**src/rtl/rst_seq_pkg.sv**
```systemverilog
// rst_seq_pkg: shared types and default constants for the reset sequencer.
//   seq_state_e : sequencer FSM state (SEQ while releasing, DONE when all released)
//   N_CH_DEF    : default number of sequenced reset channels
//   DELAY_DEF   : default clock cycles between successive channel releases
package rst_seq_pkg;

    localparam int unsigned N_CH_DEF  = 4;
    localparam int unsigned DELAY_DEF = 5;

    typedef enum logic {
        SEQ  = 1'b0,
        DONE = 1'b1
    } seq_state_e;

endpackage : rst_seq_pkg

```
**src/rtl/rst_seq_timer.sv**
```systemverilog
// rst_seq_timer: step counter that paces channel releases.
//   Counts 0..DELAY-1 while en is high, clearing itself after the terminal
//   value, so it never wraps past DELAY-1.
// Ports:
//   clk   in  : clock
//   rst_n in  : asynchronous active-low reset, clears the count
//   clr   in  : synchronous clear (has priority over en)
//   en    in  : advance the count on this edge
//   tc_c  out : combinational terminal-count flag (count == DELAY-1)
module rst_seq_timer #(
    parameter int unsigned DELAY = rst_seq_pkg::DELAY_DEF
) (
    input  logic clk,
    input  logic rst_n,
    input  logic clr,
    input  logic en,
    output logic tc_c
);

    localparam int unsigned CW = $clog2(DELAY + 1);

    logic [CW-1:0] cnt_q;
    logic [CW-1:0] cnt_d;

    assign tc_c = (cnt_q == CW'(DELAY - 1));

    // Next count: clear wins, otherwise advance and fold back at terminal count
    always_comb begin
        cnt_d = cnt_q;
        if (clr) begin
            cnt_d = '0;
        end else if (en) begin
            cnt_d = tc_c ? '0 : cnt_q + CW'(1);
        end
    end

    always_ff @(posedge clk or negedge rst_n) begin
        if (!rst_n) begin
            cnt_q <= '0;
        end else begin
            cnt_q <= cnt_d;
        end
    end

endmodule : rst_seq_timer

```
**src/rtl/rst_sequencer.sv**
```systemverilog
// rst_sequencer: releases N_CH active-low resets one at a time, DELAY cycles
//   apart, bit 0 first. start restarts the whole sequence; hold freezes it.
// Ports:
//   clk      in  : clock, all state updates on posedge
//   rst_n    in  : asynchronous active-low reset, aborts and restarts sequence
//   start    in  : restart request (wins over hold)
//   hold     in  : freezes step counter, channel index and outputs
//   ch_rst_n out : per-channel active-low resets, N_CH bits
//   busy     out : sequence in progress
//   done     out : all channels released
// Optional build macro RST_SEQ_ASSERT_EN adds concurrent assertions.
module rst_sequencer
    import rst_seq_pkg::*;
#(
    parameter int unsigned N_CH  = N_CH_DEF,
    parameter int unsigned DELAY = DELAY_DEF
) (
    input  logic            clk,
    input  logic            rst_n,
    input  logic            start,
    input  logic            hold,
    output logic [N_CH-1:0] ch_rst_n,
    output logic            busy,
    output logic            done
);

    localparam int unsigned IW = $clog2(N_CH + 1);

    seq_state_e      state_q, state_d;
    logic [IW-1:0]   idx_q, idx_d;
    logic [N_CH-1:0] ch_q, ch_d;
    logic            busy_q, busy_d;
    logic            done_q, done_d;
    logic            timer_clr_c;
    logic            timer_en_c;
    logic            tc_c;

    rst_seq_timer #(
        .DELAY (DELAY)
    ) u_timer (
        .clk   (clk),
        .rst_n (rst_n),
        .clr   (timer_clr_c),
        .en    (timer_en_c),
        .tc_c  (tc_c)
    );

    // Next-state and output decode; start overrides everything, hold only
    // matters while sequencing
    always_comb begin
        state_d     = state_q;
        idx_d       = idx_q;
        ch_d        = ch_q;
        busy_d      = busy_q;
        done_d      = done_q;
        timer_clr_c = 1'b0;
        timer_en_c  = 1'b0;

        if (start) begin
            state_d     = SEQ;
            idx_d       = '0;
            ch_d        = '0;
            busy_d      = 1'b1;
            done_d      = 1'b0;
            timer_clr_c = 1'b1;
        end else begin
            case (state_q)
                SEQ: begin
                    busy_d = 1'b1;
                    done_d = 1'b0;
                    if (!hold) begin
                        timer_en_c = 1'b1;
                        if (tc_c) begin
                            for (int unsigned i = 0; i < N_CH; i++) begin
                                if (idx_q == IW'(i)) begin
                                    ch_d[i] = 1'b1;
                                end
                            end
                            idx_d = idx_q + IW'(1);
                            // Last channel: finish on the same edge
                            if (idx_q == IW'(N_CH - 1)) begin
                                state_d = DONE;
                                busy_d  = 1'b0;
                                done_d  = 1'b1;
                            end
                        end
                    end
                end
                DONE: begin
                    busy_d = 1'b0;
                    done_d = 1'b1;
                end
                default: begin
                    state_d = SEQ;
                end
            endcase
        end
    end

    always_ff @(posedge clk or negedge rst_n) begin
        if (!rst_n) begin
            state_q <= SEQ;
            idx_q   <= '0;
            ch_q    <= '0;
            busy_q  <= 1'b0;
            done_q  <= 1'b0;
        end else begin
            state_q <= state_d;
            idx_q   <= idx_d;
            ch_q    <= ch_d;
            busy_q  <= busy_d;
            done_q  <= done_d;
        end
    end

    assign ch_rst_n = ch_q;
    assign busy     = busy_q;
    assign done     = done_q;

`ifdef RST_SEQ_ASSERT_EN
    // Sticky flag: any hold/start since reset invalidates the fixed-latency check
    logic disturbed_q;

    always_ff @(posedge clk or negedge rst_n) begin
        if (!rst_n) begin
            disturbed_q <= 1'b0;
        end else if (hold || start) begin
            disturbed_q <= 1'b1;
        end
    end

    // First edge after reset is the only point where busy and done are both low
    a_ch0_after_reset: assert property (@(posedge clk) disable iff (!rst_n)
        (!busy && !done) |-> nexttime[DELAY] (ch_rst_n[0] || disturbed_q));

    // Released channels always form a contiguous run starting at bit 0
    a_release_order: assert property (@(posedge clk) disable iff (!rst_n)
        ((ch_rst_n & (ch_rst_n + N_CH'(1))) == '0));

    // Without a restart, a released channel never goes back into reset
    a_no_rereset: assert property (@(posedge clk) disable iff (!rst_n)
        !start |=> ((ch_rst_n & $past(ch_rst_n)) == $past(ch_rst_n)));

    a_busy_done_excl: assert property (@(posedge clk) disable iff (!rst_n)
        !(busy && done));

    a_hold_stable: assert property (@(posedge clk) disable iff (!rst_n)
        (hold && !start) |=> $stable(ch_rst_n));
`else
`endif

endmodule : rst_sequencer

```
**config.mk**
```make
export PLATFORM = asap7
export DESIGN_NAME = rst_sequencer
export DESIGN_NICKNAME = d
export VERILOG_FILES = /design/src/rtl/rst_seq_pkg.sv /design/src/rtl/rst_seq_timer.sv /design/src/rtl/rst_sequencer.sv
export SDC_FILE = /design/constraint.sdc
export NUM_CORES = 1
export LEC_CHECK = 0
export ABC_CLOCK_PERIOD_IN_PS = 200
export BUFFER_PORTS_ARGS = -buffer_cell BUFx2_ASAP7_75t_R
export CORE_MARGIN = 1
export CORE_UTILIZATION = 40
export CORNER = BC
export CTS_BUF_LIST = BUFx4_ASAP7_75t_R BUFx8_ASAP7_75t_R
export CTS_CLUSTER_SIZE = 25
export DETAILED_ROUTE_END_ITERATION = 10
export PLACE_DENSITY = 0.66
export SLEW_MARGIN = 10
export SYNTH_ARGS = -nofsm -noshare
export SYNTH_HDL_FRONTEND = slang
export SYNTH_SLANG_ARGS = --single-unit
```
**constraint.sdc**
```tcl
# times in ps, capacitances in fF
create_clock -name clk -period 200 [get_ports clk]
set_input_delay 0 -clock clk [delete_from_list [all_inputs] [get_ports clk]]
set_output_delay 0 -clock clk [all_outputs]
set_load 1 [all_outputs]
```
# [Word level (Yosys, flattened, before mapping)]
# Cells that the tools add are included.
[totals] ff_bits=13 in_bits=4 out_inout_bits=6 elab_cells=61
[classes] n_addsub=2 eq_ne=6 muxes=31 bitwise=1 n_reduce_logical=12
[ops] op="$mux 3" count=7
[ops] op="$mux 1" count=18
[ops] op="$mux 4" count=4
[ops] op="$reduce_and 4->1" count=4
[ops] op="$reduce_bool 2->1" count=6
[ops] op="$add 3x1->3 const B" count=2
[ops] op="$eq 3x2->1 const B" count=2
[ops] op="$ne 2x2->1 const B" count=2
[ops] op="$pmux 1 s2" count=2
[ops] op="$eq 3x1->1 const B" count=1
[ops] op="$eq 3x3->1 const B" count=1
[ops] op="$logic_not 3->1" count=1
[ops] op="$reduce_and 3->1" count=1
[ops] op="$not 1->1" count=1

# [Logic depth before layout (Yosys ltp)]
# Gate-level depths: netlist of run 1.
[depth] depth_word=6 mapped_depth=5 mapped_depth_nobuf=4

# [Hierarchy]
# From an unflattened synthesis of run 1, not the netlist that was laid out.
[unflattened] cells_unflattened=62 hier_area_um2=8.544
[by_module_without_submodules] module="rst_sequencer" instances=1 cells_each=41 area_each_um2=5.919 seq_area_each_um2=3.412
[by_module_without_submodules] module="rst_seq_timer" instances=1 cells_each=21 area_each_um2=2.624 seq_area_each_um2=1.137

# [Worst setup path after synthesis of run 1]
# No wires, ideal clock.
[synth_path] path_kind="flip-flop to flip-flop" from="reg u_timer.cnt_q[2]" to="reg ch_q[0] (netlist: ch_rst_n[0])" setup_time_ps=14.7 arrival_time_ps=131.9 required_ps=185.3 slack_ps=53.4 path_stages_with_launch=5 path_buffers=0 path_cell_list="DFFASRHQNx1 INVx1 AND5x2 AND4x1 OA21x2"
[synth_between] elab_chain_len=3
[synth_rtl] item="from (decl)" line_no="rst_seq_timer.sv:22" source="logic [CW-1:0] cnt_q;"
[synth_rtl] item="from (signal assigned)" line_no="rst_seq_timer.sv:41" source="cnt_q <= cnt_d;"
[synth_rtl] item="$eq 3x3->1" line_no="rst_seq_timer.sv:25" source="assign tc_c = (cnt_q == CW'(DELAY - 1));"
[synth_rtl] item="$reduce_bool 2->1 (no line)"
[synth_rtl] item="$reduce_and 4->1 (no line)"
[synth_rtl] item="to (signal assigned)" line_no="rst_sequencer.sv:110" source="ch_q <= ch_d;"
[synth_rtl] item="to (decl)" line_no="rst_sequencer.sv:31" source="logic [N_CH-1:0] ch_q, ch_d;"
# Every way passes these cells.
# A chain may end at the register's enable or synchronous reset.

==> impl_metrics.ini, run 1 <==
[outcome]
status = finished, final reports clean

[detailed_routing]
wl_m3_um = 67
first_pass_iters = 2
wl_per_cell_um = 1.17
drc_errors = 0
viasPerCell = 5.17
wl_m4_um = 17
ant_nets = 0
wl_m2_um = 55
initialDrtViolationCount = 5
wl_um = 149
vias = 656

[setup_path]
cp.required_ps = 222
startpoint_type = flop
worstSetupPathType = reg -> reg
path_buf_inv = 0
critPathArrivalTime_ps = 177
critPathSlowestCell = DFFASRHQNx1
cp_top_family = simple AND/OR/NAND/NOR gates
cpPeakStageDelay_ps = 60
path_cells = AND5x2 -> AND4x1 -> OA21x2
crit_fanout = 7
end_kind = flop

[clocking]
clkSinkCount = 12
postCtsSetupBuffers = 0
clk_latency_ps = 36
cts.clk_slew.worst_paths_ps = 12
post_cts_resized = 0
root_buffer = BUFx4
cts_buffer_depth = 2
numCtsBuffers = 3
cts_tree = built
cts_htree_levels = 1

[synth]
syn_area_um2 = 9.33
synth-compound-area-share_pct = 14.4
synthTopCellsByArea = DFFASRHQNx1 (49%), OA21x2 (5.5%), INVx1 (5.2%)
synth_fa_ha_area_share_pct = 0
yosysTopAreaCell = DFFASRHQNx1
yosysSeqAreaShare_pct = 48.8
synthCells = 65
yosys_warnings = 1
yosys.area_share.simple_pct = 22.3
synth.distinct_cells = 24
synth_comb_area_leader = simple AND/OR/NAND/NOR gates
syn_avg_cell_area_um2 = 0.144
synth_top_area_share_pct = 48.7
ys_seq_elements = 12
synth_xor_area_share_pct = 3.44

[sta]
fin_worst_skew_ps = 1.13
finalSetupTns_ps = 0
tightest_slew_ps = 50.3
finalCritPeriodShare_pct = 77.1
setup_viol_count_final = 0
rsz0062_at_grt = false
timing.fmax_mhz = 6480
fin_crit_ps = 154
fin_hold_ws_ps = 3.19
timing.final.hold_violations = 0
maxSlewViolCount = 0
max_slew_margin_pct = 84.3

[global_routing]
grt-ovfl-total = 0
grt_util_m4_pct = 2.00
grt.total_usage_pct = 4.76
m3_usage_pct = 8.59
grt_start_max_net_pins = 13
first_global_vias = 639
grt_pass1_wl_um = 266
gr-usage-m2_pct = 10.2
busiest_layer = M2

[cells_and_area]
nets = 99
drive_above_1_share_pct = 39.8
final_area_um2 = 12.0
mostFrequentLayoutCells = BUFx2 (17), DFFASRHQNx1 (12), TIEHIx1 (12)
syn2layout_area_growth_pct = 28.8
nFillCells = 113
mostFrequentLayoutCell = BUFx2
n_antenna_cell = 0

[place]
gp_congestion = 0.470
port_buffers = 9
hpwl_um = 111
placed_area_um2 = 11.1

[die]
pin_count = 10
dieArea_um2 = 46.6
coreArea_um2 = 21.8
die_w_um = 6.83
start_util_pct = 42.8
num_rows = 17
die_y_um = 6.83

[power]
power.density_nw_per_um2 = 11600
irDropWorstVdd_v = 0.00335
p_leak_uw = 0.00552

[worst_hold_path]
hp-class = in -> reg

[run]
cap_violations = 0
## logic make-up (layout without fill, tap and decap cells)
group,count (synthesis),in the layout
flops,12,12
compound gates,13,13
buf+inv,17,34
other cells,1,12
xor+xnor,2,2
simple gates,20,20
## sequential cells by signal (all words and copies together) (netlist names)
signal	cells
busy	1
ch_rst_n	4
done	1
idx_q	3
u_timer.cnt_q	3
## tightest hold or removal path: stages
cell and delay, ps:
BUFx2 10, BUFx2 16, OR5x1 18, NAND2x1 6
## per-stage QoR
stage	total power, µW	util (%)	cells	worst slack (ps)
final	139	55.1	127	45.7
after global routing	143	55.1	127	42.3
after CTS	140	55.1	127	46.7
after detailed placement	73.4	51.0	116	47.8
after global placement	73.2	51.0	116	48.6
after floorplan	69.4	-	76	53.4
## area by class of cell
type | count | area (µm²) | share of cell area [%]
inverter | 14 | 0.656 | 5.46
timing repair buffer | 17 | 1.24 | 10.3
tie | 12 | 0.525 | 4.37
clock buffer | 3 | 0.306 | 2.55
sequential | 12 | 4.55 | 37.9
tap | 34 | 0.991 | 8.25
multi-input combinational | 35 | 3.75 | 31.2
## cells in the mapped netlist
cell and n:
OR2x2 2, AND3x1 2, DFFASRHQNx1 12, BUFx6f 1
AOI21x1 2, OR3x1 2, NAND2x1 3, INVx2 3
BUFx2 1, AO21x2 1, AND4x1 4, OAI21x1 1
OR5x1 2, NOR2x1 1, OA211x2 1, AND2x2 2
AO21x1 3, BUFx4f 1, XNOR2x2 2, AND5x2 1
TIEHIx1 1, OR4x1 1, INVx1 11, OA21x2 5
## path summary, 6_finish.rpt
| check | start | endpoint | slack [ps] | cells past startpoint |
|---|---|---|---|---|
| setup / recovery | done | ch_rst_n[1] | 46 | 3 |
| hold / removal | hold | idx_q[2] | 3 | 4 |
| setup reg to reg | done | ch_rst_n[1] | 46 | 3 |
| hold reg to reg | ch_rst_n[3] | ch_rst_n[3] | 40 | 1 |
| max in group asynchronous | rst_n | u_timer.cnt_q[1] | 179 | 5 |
| min in group asynchronous | rst_n | ch_rst_n[2] | 11 | 5 |
## repair_timing
action                                  in CTS  in global routing
hold buffers                                 8                  0
hold endpoints to repair                    18                  0
endpoints found under the setup margin       0                  0
## report_power, final
group | internal, µW | leakage (µW) | switching [µW]
combinational | 8.58 | 0.00405 | 10.1
sequential | 54.7 | 0.00124 | 2.26
clock | 35.9 | 0.000228 | 27.8
total | 99.2 | 0.00552 | 40.1
## layer usage
metal	part of all wire, %	vias to the layer above
M2	37	344
M6	0	0
M1	-	258
M7	0	-
M4	11	8
M3	45	46
M5	5.4	0
No activity file was read; power rests on OpenSTA's default activity.
==> run 2: changes to the inputs <==
--- a/config.mk
+++ b/config.mk
@@ -5,7 +5,7 @@
 export SDC_FILE = /design/constraint.sdc
 export NUM_CORES = 1
 export LEC_CHECK = 0
-export ABC_CLOCK_PERIOD_IN_PS = 200
+export ABC_CLOCK_PERIOD_IN_PS = 150
 export BUFFER_PORTS_ARGS = -buffer_cell BUFx2_ASAP7_75t_R
 export CORE_MARGIN = 1
 export CORE_UTILIZATION = 40
==> constraint.sdc (replaced) <==
# times in ps, capacitances in fF
create_clock -name clk -period 150 [get_ports clk]
set_input_delay 0 -clock clk [delete_from_list [all_inputs] [get_ports clk]]
set_output_delay 0 -clock clk [all_outputs]
set_load 1 [all_outputs]
==> impl_metrics.ini, run 2 (synthesis gave the netlist of run 1 again) <==
[outcome]
status = complete, but fails checks
violations = hold timing

[global_routing]
grt_start_max_net_pins = 13
grt_pass1_wl_um = 270
first_global_vias = 659
m3_usage_pct = 10.2
grt_util_m4_pct = 2.29
grt-ovfl-total = 0
gr-usage-m2_pct = 9.46
busiest_layer = M3
grt.total_usage_pct = 4.94

[sta]
fin_worst_skew_ps = 1.10
timing.final.hold_violations = 6
finalSetupTns_ps = 0
setup_viol_count_final = 0
timing.fmax_mhz = 6790
fin_crit_ps = 147
finalCritPeriodShare_pct = 98.3
tightest_slew_ps = 38.1
fin_hold_ws_ps = -0.361
rsz0062_at_grt = false
maxSlewViolCount = 0
max_slew_margin_pct = 88.1

[die]
start_util_pct = 42.8
die_y_um = 6.83
dieArea_um2 = 46.6
num_rows = 17
coreArea_um2 = 21.8
pin_count = 10
die_w_um = 6.83

[worst_hold_path]
hp-class = in -> async

[setup_path]
path_buf_inv = 1
cpPeakStageDelay_ps = 53
critPathArrivalTime_ps = 170
cp.required_ps = 173
crit_fanout = 4
timing.reg2reg.setup_slack_ps = 3
cp_top_family = simple AND/OR/NAND/NOR gates
path_cells = INVx2 -> OR3x1 -> OR5x1 -> AOI21x1
regToRegStartpoint = u_timer.cnt_q[0]
startpoint_type = flop
worstSetupPathType = reg -> reg
end_kind = flop
reg2regPathDepth = 4
reg2reg_to = done
critPathSlowestCell = DFFASRHQNx1

[clocking]
clkSinkCount = 12
postCtsSetupBuffers = 0
cts_htree_levels = 1
clk_latency_ps = 36
numCtsBuffers = 3
cts.clk_slew.worst_paths_ps = 12
cts_tree = built
root_buffer = BUFx4
cts_buffer_depth = 2
post_cts_resized = 0

[place]
gp_congestion = 0.489
hpwl_um = 128
port_buffers = 9

[power]
internal_power_uw = 134
irDropWorstVdd_v = 0.00471
swShare_pct = 28.7
pwr-share-comb_pct = 14.7
power.density_nw_per_um2 = 14900
p_switching_uw = 53.8
p_clk_share_pct = 45.2
p_leak_uw = 0.00651
pwr-share-seq_pct = 40.1

[cells_and_area]
mostFrequentLayoutCells = BUFx2 (15), DFFASRHQNx1 (12), TIEHIx1 (12)
drive_above_1_share_pct = 43.4
n_antenna_cell = 0
mostFrequentLayoutCell = BUFx2
syn2layout_area_growth_pct = 34.7
nets = 105
largest_reg_flops = 4

[detailed_routing]
vias = 683
initialDrtViolationCount = 19
first_pass_iters = 2
drc_errors = 0
wl_um = 162
wl_per_cell_um = 1.22
ant_nets = 0
viasPerCell = 5.14

[run]
cap_violations = 0
==> run 2: what timing repair did <==
item | CTS | global route
hold endpoints to repair | 18 | 0
endpoints found under the setup margin | 0 | 1
hold buffers | 6 | 0
==> run 2: through the flow <==
| stage | total power (µW) | instance area [µm²] | std cells | setup WS, ps | utilization, % |
|---|---|---|---|---|---|
| 6_report | 187 | 12.6 | 133 | 2.62 | 57.6 |
| 5_1_grt | 192 | 12.6 | 133 | 1.55 | 57.6 |
| 4_1_cts | 188 | 12.6 | 133 | 3.24 | 57.6 |
| 3_5_place_dp | 101 | 11.8 | 124 | 4.10 | 54.2 |
| 3_3_place_gp | 100 | 11.8 | 124 | 4.82 | 54.2 |
| 2_1_floorplan | 92.6 | 9.81 | 76 | 3.41 | - |
==> run 2: final cells by class <==
type	instances	area, µm²
repair buffers	23	1.79
fillers	120	9.24
flip-flops and latches	12	4.55
tie cells	12	0.525
well taps	34	0.991
multi-input cells	35	3.75
inverters	14	0.656
clock buffers	3	0.306
==> run 2: power by group through the flow <==
stage          sequential, µW  combinational, µW  clock [µW]
6_report                 75.2               27.5        84.7
2_1_floorplan            77.2               15.4           0
5_1_grt                  75.2               28.8        88.4
4_1_cts                  75.2               27.3        85.4
3_3_place_gp             76.8               23.7           0
3_5_place_dp             76.8               23.9           0
==> run 2: how the worst max path moves through the flow <==
stage | startpoint | end | slack [ps] | cells past startpoint
after CTS | u_timer.cnt_q[0] | idx_q[2] | 3 | 4
after global routing | u_timer.cnt_q[2] | idx_q[0] | 2 | 4
after detailed placement | u_timer.cnt_q[0] | idx_q[2] | 4 | 4
after global placement | u_timer.cnt_q[0] | idx_q[2] | 5 | 4
after floorplan | u_timer.cnt_q[2] | ch_rst_n[0] | 3 | 4
final | u_timer.cnt_q[0] | done | 3 | 4
==> run 2: tightest hold or removal path, delay by kind of cell <==
family	cells	cell delay, ps
buffers and inverters	4	56
==> run 2: metal layers <==
metal  part of all wire (%)  vias up  routed length [µm]
M7                        0        -                   0
M6                        0        0                   0
M5                      3.1        0                   5
M4                      9.9       10                  16
M3                       51       39                  83
M2                       35      364                  56
M1                        -      270                   -
==> run 3: changes to the inputs <==
--- a/config.mk
+++ b/config.mk
@@ -7,14 +7,19 @@
 export LEC_CHECK = 0
 export ABC_CLOCK_PERIOD_IN_PS = 150
 export BUFFER_PORTS_ARGS = -buffer_cell BUFx2_ASAP7_75t_R
+export CELL_PAD_IN_SITES_DETAIL_PLACEMENT = 1
+export CELL_PAD_IN_SITES_GLOBAL_PLACEMENT = 1
 export CORE_MARGIN = 1
 export CORE_UTILIZATION = 40
 export CORNER = BC
 export CTS_BUF_LIST = BUFx4_ASAP7_75t_R BUFx8_ASAP7_75t_R
 export CTS_CLUSTER_SIZE = 25
 export DETAILED_ROUTE_END_ITERATION = 10
-export PLACE_DENSITY = 0.66
+export PLACE_DENSITY = 0.78
 export SLEW_MARGIN = 10
 export SYNTH_ARGS = -nofsm -noshare
 export SYNTH_HDL_FRONTEND = slang
+export SYNTH_HIERARCHICAL = 1
+export SYNTH_MINIMUM_KEEP_SIZE = 0
 export SYNTH_SLANG_ARGS = --single-unit
+export TNS_END_PERCENT = 20
==> impl_metrics.ini, run 3 <==
[synth]
syn_avg_cell_area_um2 = 0.138
synth_top_area_share_pct = 53.2
syn_area_um2 = 8.54
synthCells = 62
ys_seq_elements = 12
synthTopCellsByArea = DFFASRHQNx1 (53%), INVx1 (7.7%), AND3x1 (6.1%)
yosysTopAreaCell = DFFASRHQNx1
synth_common_cells = INVx1 (15), DFFASRHQNx1 (12), AND3x1 (6), AO21x1 (4)
yosys_warnings = 33
yosys_most_used_dff = DFFASRHQNx1
synth.distinct_cells = 20
yosysSeqAreaShare_pct = 53.2
yosysMostFrequentCell = INVx1
synthArstFlopShare_pct = 100

[setup_path]
startpoint_type = flop
worstSetupPathType = reg -> reg
end_kind = flop
cp.required_ps = 172
timing.reg2reg.setup_slack_ps = -18
cpMostUsedCell = INVx1
critPathSlowestCell = DFFASRHQNx1
path_cells = INVx1 -> AND3x1 -> INVx1 -> OR5x1 -> OR2x2 -> AOI21x1
cp_top_family = simple AND/OR/NAND/NOR gates
reg2regPathDepth = 6
regToRegStartpoint = u_timer/cnt_q[2]
critPathArrivalTime_ps = 190
cpPeakStageDelay_ps = 43
crit_fanout = 2
reg2reg_to = ch_rst_n[3]
path_buf_inv = 2

[sta]
timing.final.hold_violations = 2
finalCritPeriodShare_pct = 112
fin_worst_skew_ps = 1.56
setup_viol_count_final = 9
setup_slack_ps = -18.1
rsz0062_at_grt = true
tightest_slew_ps = 38.0
fin_hold_ws_ps = -0.784
maxSlewViolCount = 0
timing.fmax_mhz = 5950
fin_crit_ps = 168
max_slew_margin_pct = 88.1

[global_routing]
first_global_vias = 751
grt_pass1_wl_um = 336
grt-ovfl-total = 0
grt_start_max_net_pins = 13
grt.total_usage_pct = 6.33

[die]
die_w_um = 6.62
num_rows = 16
die_y_um = 6.62
start_util_pct = 43.1
dieArea_um2 = 43.8
pin_count = 10
coreArea_um2 = 19.8

[detailed_routing]
drc_errors = 0
first_pass_iters = 2
initialDrtViolationCount = 10
vias = 741
viasPerCell = 5.45
wl_per_cell_um = 1.51
wl_um = 206
ant_nets = 0

[cells_and_area]
drive_above_1_share_pct = 42.3
n_antenna_cell = 0
syn2layout_area_growth_pct = 46.8
largest_reg_flops = 4
nFillCells = 170
nets = 110
mostFrequentLayoutCells = INVx1 (15), BUFx2 (15), BUFx3 (14)

[clocking]
root_buffer = BUFx4
numCtsBuffers = 3
cts_tree = built
cts.clk_slew.worst_paths_ps = 12
cts_buffer_depth = 2
post_cts_resized = 0
clkSinkCount = 12
clk_latency_ps = 36
cts_htree_levels = 1

[place]
gp_congestion = 0.481
hpwl_um = 141
port_buffers = 9

[run]
cap_violations = 0

[outcome]
status = complete, but fails checks
violations = hold timing, setup timing

[power]
irDropWorstVdd_v = 0.00536
finalPower_uw = 185
p_leak_uw = 0.00678
power.density_nw_per_um2 = 14700

[worst_hold_path]
hp-class = in -> async
-- run 3: changes by cell type after synthesis, sizes merged, moves of 2 or more --
cell   previous run  this run
AND3              2         6
INV              14        18
AND4              4         1
BUF               3         0
OA21              5         2
AO32              0         2
NAND2             3         1
-- run 3: final cells by class --
type                       count  area [µm²]  area share, %
tap                           32       0.933           7.44
clock buffer                   3       0.306           2.44
inverter                      18       0.860           6.86
multi-input combinational     30        3.05           24.3
tie                           12       0.525           4.19
timing repair buffer          29        2.32           18.5
sequential                    12        4.55           36.3
-- run 3: worst max-delay path by stage --
| stage | from | end | slack, ps | cells past startpoint |
|---|---|---|---|---|
| after floorplan | u_timer/cnt_q[2] | ch_rst_n[3] | -15 | 6 |
| after global routing | u_timer/cnt_q[2] | ch_rst_n[3] | -21 | 6 |
| after detailed placement | u_timer/cnt_q[2] | ch_rst_n[3] | -11 | 6 |
| final | u_timer/cnt_q[2] | ch_rst_n[3] | -18 | 6 |
| after global placement | u_timer/cnt_q[2] | ch_rst_n[3] | -7 | 6 |
| after CTS | u_timer/cnt_q[2] | ch_rst_n[3] | -12 | 6 |
-- run 3: stage by stage --
stage / utilization, % / setup TNS, ps / cell area [µm²] / setup slack, ps / instances
after detailed placement: 58.2 / -35.4 / 11.5 / -11.5 / 124
after CTS: 62.8 / -39.6 / 12.5 / -12.2 / 135
after global placement: 58.2 / -14.9 / 11.5 / -6.79 / 124
after global routing: 63.2 / -97.9 / 12.5 / -21.4 / 136
after floorplan: - / -50.0 / 8.98 / -14.9 / 72
final: 63.2 / -71.8 / 12.5 / -18.1 / 136
-- run 3: layer usage --
layer	routed length (µm)	up-vias	track usage, %	part of all wire, %
M1	-	274	-	-
M2	68	395	12.6	33
M3	105	59	13.5	51
M4	25	13	2.55	12
M5	6	0	2.11	2.9
M6	0	0	0	0
M7	0	-	0	0
-- run 3: cells by family after synthesis --
group	count (synthesis)	synth area share [%]
and+or+nand+nor	17	19.1
other	2	1.02
AOI/OAI and AO/OA	12	14.7
DFF	12	53.2
buffers and inverters	18	10.1
xor gates and xnor gates	1	1.88
-- run 3: what timing repair did --
item | CTS | global route
pin swaps | 1 | 0
setup buffers | 2 | 1
hold buffers | 6 | 0
hold endpoints to repair | 19 | 0
setup endpoints to repair | 8 | 9
-- run 3: worst min-delay path, stage by stage --
cell   delay [ps]
BUFx2          10
BUFx2          12
BUFx2          12
BUFx2          24
-- run 3: where the power goes --
part / internal, µW / total, µW / switching, µW
clock: 47.8 / 85.4 / 37.6
combinational: 12.4 / 27.9 / 15.5
sequential: 70.9 / 71.6 / 0.702
